===== src/rtl/semaphore_arbiter.sv =====
// Hardware semaphore bank: release-then-acquire resolution with round-robin acquire arbitration.
// Define SEMAPHORE_TIMEOUT_EN to add per-semaphore hold counters and forced release.
module semaphore_arbiter #(
  parameter int NumberOfSemaphores = 4,
  parameter int NumberOfCores      = 2,
  parameter int TimeoutCycles      = 1024,
  localparam int SW = (NumberOfSemaphores > 1) ? $clog2(NumberOfSemaphores) : 1,
  localparam int CW = (NumberOfCores > 1) ? $clog2(NumberOfCores) : 1
) (
  input  logic                                         SEMAPHOREARBITER_CLK,
  input  logic                                         SEMAPHOREARBITER_RST,
  input  logic [NumberOfCores-1:0]                     SEMAPHOREARBITER_REQ,
  input  logic [NumberOfCores-1:0]                     SEMAPHOREARBITER_OP,
  input  logic [NumberOfCores*SW-1:0]                  SEMAPHOREARBITER_ID,
  output logic [NumberOfCores-1:0]                     SEMAPHOREARBITER_ACK,
  output logic [NumberOfCores-1:0]                     SEMAPHOREARBITER_GRANTED,
  output logic [NumberOfSemaphores-1:0]                SEMAPHOREARBITER_LOCKED,
  output logic [NumberOfSemaphores*CW-1:0]             SEMAPHOREARBITER_OWNER,
  output logic [NumberOfSemaphores*NumberOfCores-1:0]  SEMAPHOREARBITER_WE,
  output logic [NumberOfSemaphores-1:0]                SEMAPHOREARBITER_TIMEOUT
);
  localparam int NS = NumberOfSemaphores;
  localparam int NC = NumberOfCores;

  logic [NC-1:0]    req_q, op_q, in_rng, rel_ok, acq_ok, acq_gnt;
  logic [NC*SW-1:0] id_q;
  logic [SW-1:0]    cid [NC];
  logic [NS-1:0]    locked, rel_hit, expire, free1, win_vld;
  logic [CW-1:0]    owner [NS];
  logic [CW-1:0]    rr [NS];
  logic [CW-1:0]    win [NS];

  // Requests are registered first; a reset on the following edge drops their ACK.
  always_ff @(posedge SEMAPHOREARBITER_CLK) begin
    if (SEMAPHOREARBITER_RST) begin
      req_q <= '0;
      op_q  <= '0;
      id_q  <= '0;
    end else begin
      req_q <= SEMAPHOREARBITER_REQ;
      op_q  <= SEMAPHOREARBITER_OP;
      id_q  <= SEMAPHOREARBITER_ID;
    end
  end

  for (genvar c = 0; c < NC; c++) begin : g_core
    assign cid[c]    = id_q[c*SW +: SW];
    assign in_rng[c] = ({1'b0, cid[c]} < (SW+1)'(NS));
  end

  always_comb begin
    rel_ok  = '0;
    acq_ok  = '0;
    rel_hit = '0;
    for (int c = 0; c < NC; c++) begin
      if (req_q[c] && in_rng[c]) begin
        if (op_q[c]) acq_ok[c] = 1'b1;
        else if (locked[cid[c]] && owner[cid[c]] == CW'(c)) begin
          rel_ok[c]         = 1'b1;
          rel_hit[cid[c]]   = 1'b1;
        end
      end
    end
  end

  // A semaphore is free for phase 2 if unlocked, just released, or just timed out.
  assign free1 = ~locked | rel_hit | expire;

  // Scan from the highest offset down so the core closest to RR wins.
  always_comb begin
    for (int s = 0; s < NS; s++) begin
      win_vld[s] = 1'b0;
      win[s]     = '0;
      for (int k = NC - 1; k >= 0; k--) begin
        if (acq_ok[CW'((int'(rr[s]) + k) % NC)] &&
            cid[CW'((int'(rr[s]) + k) % NC)] == SW'(s)) begin
          win_vld[s] = 1'b1;
          win[s]     = CW'((int'(rr[s]) + k) % NC);
        end
      end
    end
  end

  always_comb begin
    acq_gnt = '0;
    for (int c = 0; c < NC; c++)
      acq_gnt[c] = acq_ok[c] && (free1[cid[c]] ? (win[cid[c]] == CW'(c))
                                               : (owner[cid[c]] == CW'(c)));
  end

  always_ff @(posedge SEMAPHOREARBITER_CLK) begin
    if (SEMAPHOREARBITER_RST) begin
      SEMAPHOREARBITER_ACK     <= '0;
      SEMAPHOREARBITER_GRANTED <= '0;
      SEMAPHOREARBITER_WE      <= '0;
      locked                   <= '0;
      for (int s = 0; s < NS; s++) begin
        owner[s] <= '0;
        rr[s]    <= '0;
      end
    end else begin
      SEMAPHOREARBITER_ACK     <= req_q;
      SEMAPHOREARBITER_GRANTED <= rel_ok | acq_gnt;
      for (int s = 0; s < NS; s++) begin
        if (free1[s]) begin
          locked[s] <= win_vld[s];
          owner[s]  <= win_vld[s] ? win[s] : '0;
          if (win_vld[s])
            rr[s] <= (win[s] == CW'(NC - 1)) ? '0 : win[s] + CW'(1);
        end
        for (int c = 0; c < NC; c++)
          SEMAPHOREARBITER_WE[s*NC + c] <= free1[s] && win_vld[s] && (win[s] == CW'(c));
      end
    end
  end

  assign SEMAPHOREARBITER_LOCKED = locked;
  for (genvar s = 0; s < NS; s++) begin : g_own
    assign SEMAPHOREARBITER_OWNER[s*CW +: CW] = owner[s];
  end

`ifdef SEMAPHORE_TIMEOUT_EN
  localparam int TW = $clog2(TimeoutCycles + 1);
  logic [TW-1:0] hold [NS];

  // An owner release in the expiry cycle takes precedence over the forced release.
  always_comb begin
    for (int s = 0; s < NS; s++)
      expire[s] = locked[s] && (hold[s] == TW'(TimeoutCycles)) && !rel_hit[s];
  end

  always_ff @(posedge SEMAPHOREARBITER_CLK) begin
    if (SEMAPHOREARBITER_RST) begin
      SEMAPHOREARBITER_TIMEOUT <= '0;
      for (int s = 0; s < NS; s++) hold[s] <= '0;
    end else begin
      SEMAPHOREARBITER_TIMEOUT <= expire;
      for (int s = 0; s < NS; s++) begin
        if (free1[s])       hold[s] <= '0;
        else if (locked[s]) hold[s] <= hold[s] + TW'(1);
      end
    end
  end
`else
  assign expire                   = '0;
  assign SEMAPHOREARBITER_TIMEOUT = '0;
`endif

endmodule


===== config.mk =====
export PLATFORM = asap7
export DESIGN_NAME = semaphore_arbiter
export DESIGN_NICKNAME = d
export VERILOG_FILES = /design/src/rtl/semaphore_arbiter.sv
export SDC_FILE = /design/constraint.sdc
export NUM_CORES = 1
export LEC_CHECK = 0
export BUFFER_PORTS_ARGS = -buffer_cell BUFx2_ASAP7_75t_R
export CAP_MARGIN = 20
export CORE_UTILIZATION = 55
export CORNER = TC
export DETAILED_ROUTE_END_ITERATION = 6
export PLACE_DENSITY_LB_ADDON = 0.3
export SKIP_CTS_REPAIR_TIMING = 1
export SLEW_MARGIN = 5
export SYNTH_ARGS = -nofsm -noshare
export SYNTH_HDL_FRONTEND = slang
export SYNTH_SLANG_ARGS = --single-unit

===== constraint.sdc =====
# times in ps, capacitances in fF
create_clock -name SEMAPHOREARBITER_CLK -period 351 [get_ports SEMAPHOREARBITER_CLK]
set_input_delay 87.75 -clock SEMAPHOREARBITER_CLK [delete_from_list [all_inputs] [get_ports SEMAPHOREARBITER_CLK]]
set_output_delay 87.75 -clock SEMAPHOREARBITER_CLK [all_outputs]
set_load 3 [all_outputs]

==> metrics.md, run 1 <==
| Metric | Value |
|---|---|
| Register area share after synthesis | 37.9% |
| Root buffer cell | BUFx2 |
| Wl on M2 | 171 microns |
| Fill cell count | 243 |
| Max Clock Skew | 3.78 ps |
| Syn_area_per_cell | 0.119 sq um |
| Slowest stage cell, crit path | DFFHQNx1 |
| Setup violators final | 0 |
| M3 wire len | 222 microns |
| HP Class | input pin to register |
| Fin util | 64.6% |
| Hold path startpoint | SEMAPHOREARBITER_OP[1] |
| Slowest cell delay on critical path | 74 ps |
| Nature of the critical path startpoint | register |
| Synth Warn # | 1 |
| Die area | 75.5 sq um |
| Setup WS post-layout | 43.6 ps |
| Reg2reg end | rr[0] |
| Routed vias/inst | 6.47 |
| Synth top area share | 37.9% |
| Relative slew slack | 74.3% |
| Gr ovfl total | 0 |
| Setup CP Type | register to register |
| Setup TNS | 0 ps |
| Average wire per standard cell | 1.61 microns |
| Core Rows | 24 |
| CP Data Arrival Time | 347 ps |
| WP data required | 391 ps |
| DR iter-0 viols | 34 |
| Worst r2r src | id_q[1] |
| Final ANT Viol Nets | 0 |
| DP Wirelength | 348 microns |
| Pre-CTS WS | 46.8 ps |
| Max cap viols | 0 |
| Synth Flop Type | DFFHQNx1 |
| Top sig layer | M5 |
| Worst slew pin tran | 82.2 ps |
| Area leader, netlist | DFFHQNx1 |
| Chip height | 8.69 microns |
| Status | finished clean |
| # DRC | 0 |
| CTS tree | built |
| Final nets | 243 |
| Worst path cell trace | BUFx3, NAND2x1, OR3x1, OA211x2, OR4x1, XOR2x2, AND2x2 |
| Critical-path maximum fanout | 11 |
| DIE WIDTH | 8.69 microns |
| RSZ-0062 raised after global routing | false |
| Core area | 43.0 sq um |
| Gp weighted congestion | 0.505 |
| PwrDens | 6970 nW/um^2 |
| Reg clk slew, reported paths | 29 ps |
| Cells on worst reg2reg path | 7 |
| M4 routed WL | 43 microns |
| Ratio of cells with drive above 1 in the final layout | 37.8% |
| Synthesized cell area | 24.6 sq um |
| Drt pass-1 iters | 2 |
| Hold worst-path end | op_q[1] |
| Port Buffers | 29 |
| H-tree Lvls | 2 |
| Hold Fails Final Rpt | 0 |
| CTS sink count | 32 |
| Largest net degree at the start of global routing | 19 |
| P_leak | 24.9 nW |
| Final period util | 87.6% |
| Antenna Cells | 0 |
| Flop-to-flop setup slack | 44 ps |
| IO Count | 34 |
| Final worst path period need | 307 ps |
| Area growth syn-to-layout | 13.1% |
| Via count | 1,817 |
| Worst Setup End Kind | register |
| Inserted Clock Buffers | 5 |
| Hold depth | 2 |
| Flops & latches, synth | 32 |
| Initial Util | 57.1% |
| Asr flop ratio synth | 0% |
| First-pass GRT wire length | 746 microns |
| Clock Path Buffers | 2 |
| Total GRT Usage | 7.77% |
| Number of global-route vias before repair | 1,696 |
| Max Slew Vio Count | 0 |
| Final WL | 453 microns |
| Worst-Skew Late Latency | 51 ps |
| Peak VDD IR | 1.63 mV |
| Netlist cell types | 29 |
| Synth area leaders | DFFHQNx1 (38%), OA211x2 (7.6%), INVx1 (6.9%) |
| Fmax | 3.25 GHz |
| Cell count after synthesis | 206 |
[worst max-delay path by stage]
stage                       start                           to  slack [ps]  depth (start not counted)
after floorplan           id_q[1]  SEMAPHOREARBITER_GRANTED[1]          63                          7
after global placement    id_q[1]                        rr[0]          52                          7
after detailed placement  id_q[1]                        rr[0]          47                          7
after CTS                 id_q[1]                        rr[0]          45                          7
after global routing      id_q[1]                        rr[0]          38                          7
final                     id_q[1]                        rr[0]          44                          7
[state kept, by name, summed over array words and instances, names as in the netlist]
name                      count
SEMAPHOREARBITER_WE           8
SEMAPHOREARBITER_LOCKED       4
id_q                          4
owner                         4
rr                            4
SEMAPHOREARBITER_ACK          2
SEMAPHOREARBITER_GRANTED      2
op_q                          2
req_q                         2
[cell usage after synthesis (2+ instances only)]
| library cell | count |
|---|---|
| OR4x1 | 6 |
| OR3x1 | 8 |
| BUFx2 | 14 |
| AO22x1 | 2 |
| NOR3x1 | 2 |
| OR2x2 | 5 |
| INVx1 | 39 |
| AOI21x1 | 3 |
| AO32x1 | 2 |
| AND2x2 | 17 |
| BUFx3 | 2 |
| OA211x2 | 16 |
| OR5x1 | 8 |
| NAND2x1 | 14 |
| DFFHQNx1 | 32 |
| BUFx6f | 3 |
| NOR2x1 | 10 |
| OA21x2 | 3 |
| AND3x1 | 2 |
| AO21x1 | 3 |
| AND4x1 | 4 |
| OAI21x1 | 3 |
| OA31x2 | 2 |
[area by class of cell]
cell class	count	area, sq um	area share [%]
clock buffer	7	0.598	2.15
inverter	40	1.76	6.34
multi-input combinational	114	11.8	42.5
sequential	32	9.33	33.5
tap	48	1.40	5.03
tie	4	0.175	0.629
timing repair buffer	36	2.73	9.80
[per-layer routing]
metal  GRT usage (%)  vias to the layer above
M1                 -                      727
M2              15.8                      953
M3              16.1                      115
M4              3.19                       22
M5              2.66                        0
M6                 0                        0
M7                 0                        -
[critical path: cells and delay by family, from the launching register on]
kind / cells / cell delay, ps
compound gates: 1 / 38
xor+xnor: 1 / 36
flops: 1 / 74
buf+inv: 1 / 38
simple gates: 4 / 109
[where the power goes]
part,total (mW),leakage [nW],switching (mW),internal [mW]
sequential,0.111,7.09,0.00225,0.109
clock,0.0601,0.614,0.0353,0.0248
combinational,0.0225,17.2,0.0126,0.00988
[logic make-up after synthesis]
logic type	Yosys count	synth area share (%)
AO/OA/AOI/OAI	35	17.1
other	1	0.178
XOR/XNOR	1	0.652
AND/OR/NAND/NOR	78	30.3
buffers and inverters	59	13.8
flip-flops	32	37.9
[stage by stage]
step | hold WS [ps] | power, mW | cell area [sq um] | cells
floorplan | 62.4 | 0.136 | 24.7 | 209
global placement | 67.7 | 0.138 | 27.2 | 274
detailed placement | 68.3 | 0.138 | 27.2 | 274
CTS | 50.4 | 0.194 | 27.8 | 281
global route | 47.6 | 0.198 | 27.8 | 281
finish | 50.6 | 0.194 | 27.8 | 281
[cell usage in the layout, fill, tap and decap left out, types with 3 or more instances in the layout]
cell	netlist	final
OR5x1	8	8
OR3x1	8	8
DFFHQNx1	32	32
NAND2x1	14	14
TIELOx1	1	4
AND2x2	17	17
AOI21x1	3	3
OR2x2	5	5
BUFx3	2	7
OA21x2	3	3
AND4x1	4	4
OA211x2	16	16
NOR2x1	10	10
AO21x1	3	3
INVx1	39	39
BUFx2	14	34
OR4x1	6	6
OAI21x1	3	3
(Power assumes the default switching activity.)
==> run 2, diff against run 1 <==
Clock period 351 ps to 310 ps, I/O delays scaled along.
==> run 2 against run 1 <==
Register-to-register slack got worse by 35 ps. Flip-flop and latch count did not move. Total power rose by 30%. Final area rose by 3.0%. Clock-buffer cell count rose by 1. First-iteration DRC count fell by 5.9%. Critical endpoint unchanged. Largest cell class unchanged.
==> metrics.md, run 2 (synthesis gave the netlist of run 1 again) <==
| Metric | Value |
|---|---|
| Final ANT Viol Nets | 0 |
| Total GRT Usage | 7.61% |
| Initial Util | 57.1% |
| Internal cell power | 0.192 mW |
| Final WL | 443 microns |
| Worst r2r src | id_q[1] |
| IO Count | 34 |
| P_leak | 26.4 nW |
| Root buffer cell | BUFx2 |
| Core area | 43.0 sq um |
| Peak VDD IR | 2.21 mV |
| Commonest non-fill, non-tap cell in the layout | INVx1 |
| HP Class | input pin to register |
| Switching part of the total power | 23.6% |
| RSZ-0062 raised after global routing | false |
| Worst Setup End Kind | register |
| Wl on M2 | 157 microns |
| Setup crit start | id_q[1] |
| Pre-CTS WS | 12.2 ps |
| Reg clk slew, reported paths | 32 ps |
| Worst slew pin tran | 57.3 ps |
| Final period util | 97.4% |
| Final hold slack | 38.8 ps |
| Die area | 75.5 sq um |
| Core Rows | 24 |
| Antenna Cells | 0 |
| Gp weighted congestion | 0.502 |
| Via count | 1,822 |
| Setup TNS | 0 ps |
| Setup WS post-layout | 8.15 ps |
| Worst-Skew Late Latency | 52 ps |
| Ratio of cells with drive above 1 in the final layout | 39.3% |
| Status | finished clean |
| Gr ovfl total | 0 |
| Max cap viols | 0 |
| Relative slew slack | 82.1% |
| Max FFs per register | 8 |
| Fin util | 66.6% |
| Hold path startpoint | SEMAPHOREARBITER_ID[1] |
| Number of global-route vias before repair | 1,673 |
| Critical-path maximum fanout | 13 |
| Switching pwr | 0.0594 mW |
| Sequential power share | 50.1% |
| Area growth syn-to-layout | 16.5% |
| M4 routed WL | 54 microns |
| Commonest non-fill, non-tap cells in the layout | INVx1 (39), BUFx2 (35), DFFHQNx1 (32), AND2x2 (17), OA211x2 (16) |
| Hold Fails Final Rpt | 0 |
| CTS sink count | 32 |
| First-pass GRT wire length | 733 microns |
| Final nets | 248 |
| Nature of the critical path startpoint | register |
| Largest Register | SEMAPHOREARBITER_WE |
| H-tree Lvls | 2 |
| Clock Path Buffers | 2 |
| Max Clock Skew | 4.47 ps |
| # DRC | 0 |
| Average wire per standard cell | 1.54 microns |
| Final worst path period need | 302 ps |
| DIE WIDTH | 8.69 microns |
| Inserted Clock Buffers | 5 |
| Fmax | 3.31 GHz |
| Setup CP Type | register to register |
| PwrDens | 8790 nW/um^2 |
| Port Buffers | 29 |
| Setup violators final | 0 |
| Drt pass-1 iters | 2 |
| Clock power frac | 39.6% |
| Routed vias/inst | 6.35 |
| Comb pwr share | 10.3% |
| Chip height | 8.69 microns |
| Power Total | 0.252 mW |
| Largest net degree at the start of global routing | 19 |
| M3 wire len | 214 microns |
| CP Data Arrival Time | 342 ps |
| DR iter-0 viols | 32 |
| WP data required | 350 ps |
| CTS tree | built |
| Max Slew Vio Count | 0 |
| DP Wirelength | 350 microns |
## run 2: area by class of cell
class | count | area [sq um]
fillers | 243 | 14.4
multi-input cells | 114 | 11.8
flip-flops and latches | 32 | 9.33
repair buffers | 41 | 3.16
inverters | 40 | 1.76
well taps | 48 | 1.40
clock buffers | 8 | 0.991
tie cells | 4 | 0.175
## run 2: worst max-delay path: stages, from the launching register on
cell and delay [ps]:
DFFHQNx1 69, BUFx3 37, NAND2x1 14, OR3x1 30
OA211x2 38, OR4x1 45, XOR2x2 36, AND2x2 19
## run 2: worst paths after layout
path                            cells past startpoint                endpoint  slack (ps)
worst max register to register                      7                   rr[0]           8
worst min register to register                      1  SEMAPHOREARBITER_WE[6]          65
worst max-delay path                                7                   rr[0]           8
worst min-delay path                                2                 id_q[1]          39
## run 2: power groups by stage
stage / combinational, mW / clock, mW / sequential [mW]
after floorplan: 0.0234 / 0 / 0.130
after global placement: 0.0256 / 0 / 0.131
after detailed placement: 0.0257 / 0 / 0.131
after CTS: 0.0258 / 0.100 / 0.126
after global routing: 0.0271 / 0.105 / 0.126
final: 0.0260 / 0.0997 / 0.126
## run 2: through the flow
stage	instance area (sq um)	instances
finish	28.6	287
global placement	27.7	279
detailed placement	27.7	279
floorplan	24.7	209
global route	28.6	287
CTS	28.6	287
## run 2: layer usage
layer,global-route usage (%),up-vias,share of wire [%]
M2,16.0,933,35
M3,14.9,127,48
M1,-,738,-
M7,0,-,0
M5,2.83,0,3.8
M6,0,0,0
M4,3.40,24,12
==> run 3, diff against run 2 <==
Settings changed: ABC_AREA from default to 1.
==> run 3 against run 2 <==
Core utilization is 2.2 points higher. Final cell count rose by 15%. Combinational power grew 14%. Critical path type unchanged.
==> metrics.md, run 3 <==
| Metric | Value |
|---|---|
| Synth area leaders | DFFHQNx1 (34%), NOR2x1 (9.0%), OAI21x1 (9.0%) |
| Synth top area share | 34.3% |
| Fin util | 68.7% |
| Hold worst-path end | id_q[1] |
| First-pass GRT wire length | 719 microns |
| Commonest non-fill, non-tap cell in the layout | INVx1 |
| Worst-Skew Late Latency | 51 ps |
| Gp weighted congestion | 0.488 |
| Cell count after synthesis | 232 |
| Reg clk slew, reported paths | 30 ps |
| Post-route cell area | 32.3 sq um |
| Synth Flop Type | DFFHQNx1 |
| Final ANT Viol Nets | 0 |
| DR iter-0 viols | 13 |
| Drt pass-1 iters | 2 |
| Pre-CTS WS | -5.26 ps |
| Max Slew Vio Count | 0 |
| Status | finished clean |
| Relative slew slack | 63.1% |
| Netlist cell types | 28 |
| Synth Warn # | 1 |
| Number of global-route vias before repair | 1,749 |
| DP Wirelength | 358 microns |
| P_leak | 31.3 nW |
| Largest Register | SEMAPHOREARBITER_WE |
| Nature of the critical path startpoint | register |
| Fmax | 3.27 GHz |
| Peak VDD IR | 1.85 mV |
| Die area | 81.6 sq um |
| Max FFs per register | 8 |
| Gr ovfl total | 0 |
| Worst path cell trace | BUFx3, NOR2x1, OAI21x1, NAND2x1, NAND2x2, OAI21x1, AO21x2, NAND2x1, AND2x2, AO21x2 |
| Final nets | 289 |
| Max Clock Skew | 4.31 ps |
| # DRC | 0 |
| DP Area | 31.0 sq um |
| Worst Setup End Kind | register |
| CTS sink count | 32 |
| Setup CP Type | register to register |
| Final hold slack | 41.5 ps |
| IO Count | 34 |
| WP data required | 350 ps |
| Area growth syn-to-layout | 18.9% |
| Core area | 47.0 sq um |
| Area leader, netlist | DFFHQNx1 |
| Average wire per standard cell | 1.34 microns |
| Flops & latches, synth | 32 |
| Slowest cell delay on critical path | 75 ps |
| Most frequent cell after synthesis | INVx1 |
| Setup WS post-layout | 4.05 ps |
| Antenna Cells | 0 |
| Largest net degree at the start of global routing | 18 |
| Setup violators final | 0 |
| Slowest stage cell, crit path | DFFHQNx1 |
| CP Data Arrival Time | 346 ps |
| Syn_area_per_cell | 0.117 sq um |
| Synthesized cell area | 27.2 sq um |
| H-tree Lvls | 2 |
| Final period util | 98.7% |
| PwrDens | 6900 nW/um^2 |
| Hold path startpoint | SEMAPHOREARBITER_ID[1] |
| Via count | 1,846 |
| Final WL | 441 microns |
| Core Rows | 25 |
| Critical-path maximum fanout | 5 |
| Routed vias/inst | 5.61 |
| Flop-to-flop setup slack | 4 ps |
| Cells on worst reg2reg path | 10 |
| Ratio of cells with drive above 1 in the final layout | 39.4% |
| Worst slew pin tran | 118 ps |
| Chip height | 9.03 microns |
| Reg2reg end | rr[1] |
| Inserted Clock Buffers | 5 |
| Commonest non-fill, non-tap cells in the layout | INVx1 (38), BUFx2 (34), DFFHQNx1 (32), NOR2x1 (28), NAND2x1 (22) |
| RSZ-0062 raised after global routing | true |
| Register area share after synthesis | 34.3% |
| CTS tree | built |
| Root buffer cell | BUFx2 |
| Clock Path Buffers | 2 |
| Hold Fails Final Rpt | 0 |
| Total GRT Usage | 7.12% |
| DIE WIDTH | 9.03 microns |
| HP Class | input pin to register |
| Worst r2r src | id_q[2] |
| Max cap viols | 0 |
| Asr flop ratio synth | 0% |
| Port Buffers | 29 |
| Final worst path period need | 306 ps |
| Hold depth | 2 |
| Top post-synthesis cells by count | INVx1 (38), DFFHQNx1 (32), NOR2x1 (28) |
| Initial Util | 57.8% |
-- run 3: cell types whose count changed after synthesis, moves of 6 or more --
cell | before | now
AO21x2 | 0 | 8
AOI21x1 | 3 | 9
NAND2x1 | 14 | 23
NOR2x1 | 10 | 28
NOR2x2 | 0 | 6
OA211x2 | 16 | 0
OAI21x1 | 3 | 21
OR4x1 | 6 | 0
OR5x1 | 8 | 0
-- run 3: worst max-delay path by stage --
stage | start | to | slack [ps]
floorplan | id_q[0] | SEMAPHOREARBITER_GRANTED[0] | 5
finish | id_q[2] | rr[1] | 4
CTS | id_q[2] | rr[1] | -9
global route | id_q[2] | SEMAPHOREARBITER_GRANTED[0] | -8
global placement | id_q[2] | rr[1] | 0.4
detailed placement | id_q[2] | rr[1] | -5
-- run 3: kinds of logic (layout without fill, tap and decap cells) --
kind of cell | after synthesis | in the layout | synth area share, %
and+or+nand+nor | 97 | 97 | 35.3
buffers and inverters | 61 | 105 | 13.4
AOI/OAI and AO/OA | 41 | 41 | 16.9
DFF | 32 | 32 | 34.3
other | 1 | 4 | 0.161
-- run 3: report_power, final --
group / leakage, nW / internal [mW] / switching, mW
registers: 7.09 / 0.123 / 0.00240
logic: 23.6 / 0.0116 / 0.0181
clock network: 0.614 / 0.0281 / 0.0396
-- run 3: final cells by class --
type	instances	area [sq um]
sequential	32	9.33
fill	273	14.7
multi-input combinational	138	14.2
tie	4	0.175
tap	50	1.46
clock buffer	7	0.598
inverter	47	2.36
timing repair buffer	51	4.16
-- run 3: critical path: cells and delay by family (launching register included) --
family                 cells  cell delay (ps)
and+or+nand+nor            5               93
DFF                        1               75
AOI/OAI and AO/OA          4               92
buffers and inverters      1               33
-- run 3: stage by stage --
step / setup TNS, ps / std cells / power, mW
finish: 0 / 329 / 0.223
global route: -22.6 / 329 / 0.229
CTS: -20.5 / 322 / 0.223
detailed placement: -10.3 / 315 / 0.160
global placement: 0 / 315 / 0.160
floorplan: 0 / 235 / 0.155
-- run 3: layer usage --
metal,global-route usage (%),wire length [microns],vias up
M7,0,0,-
M6,0,0,0
M5,3.11,23,0
M4,2.97,44,23
M3,14.6,218,85
M2,14.1,156,951
M1,-,-,787
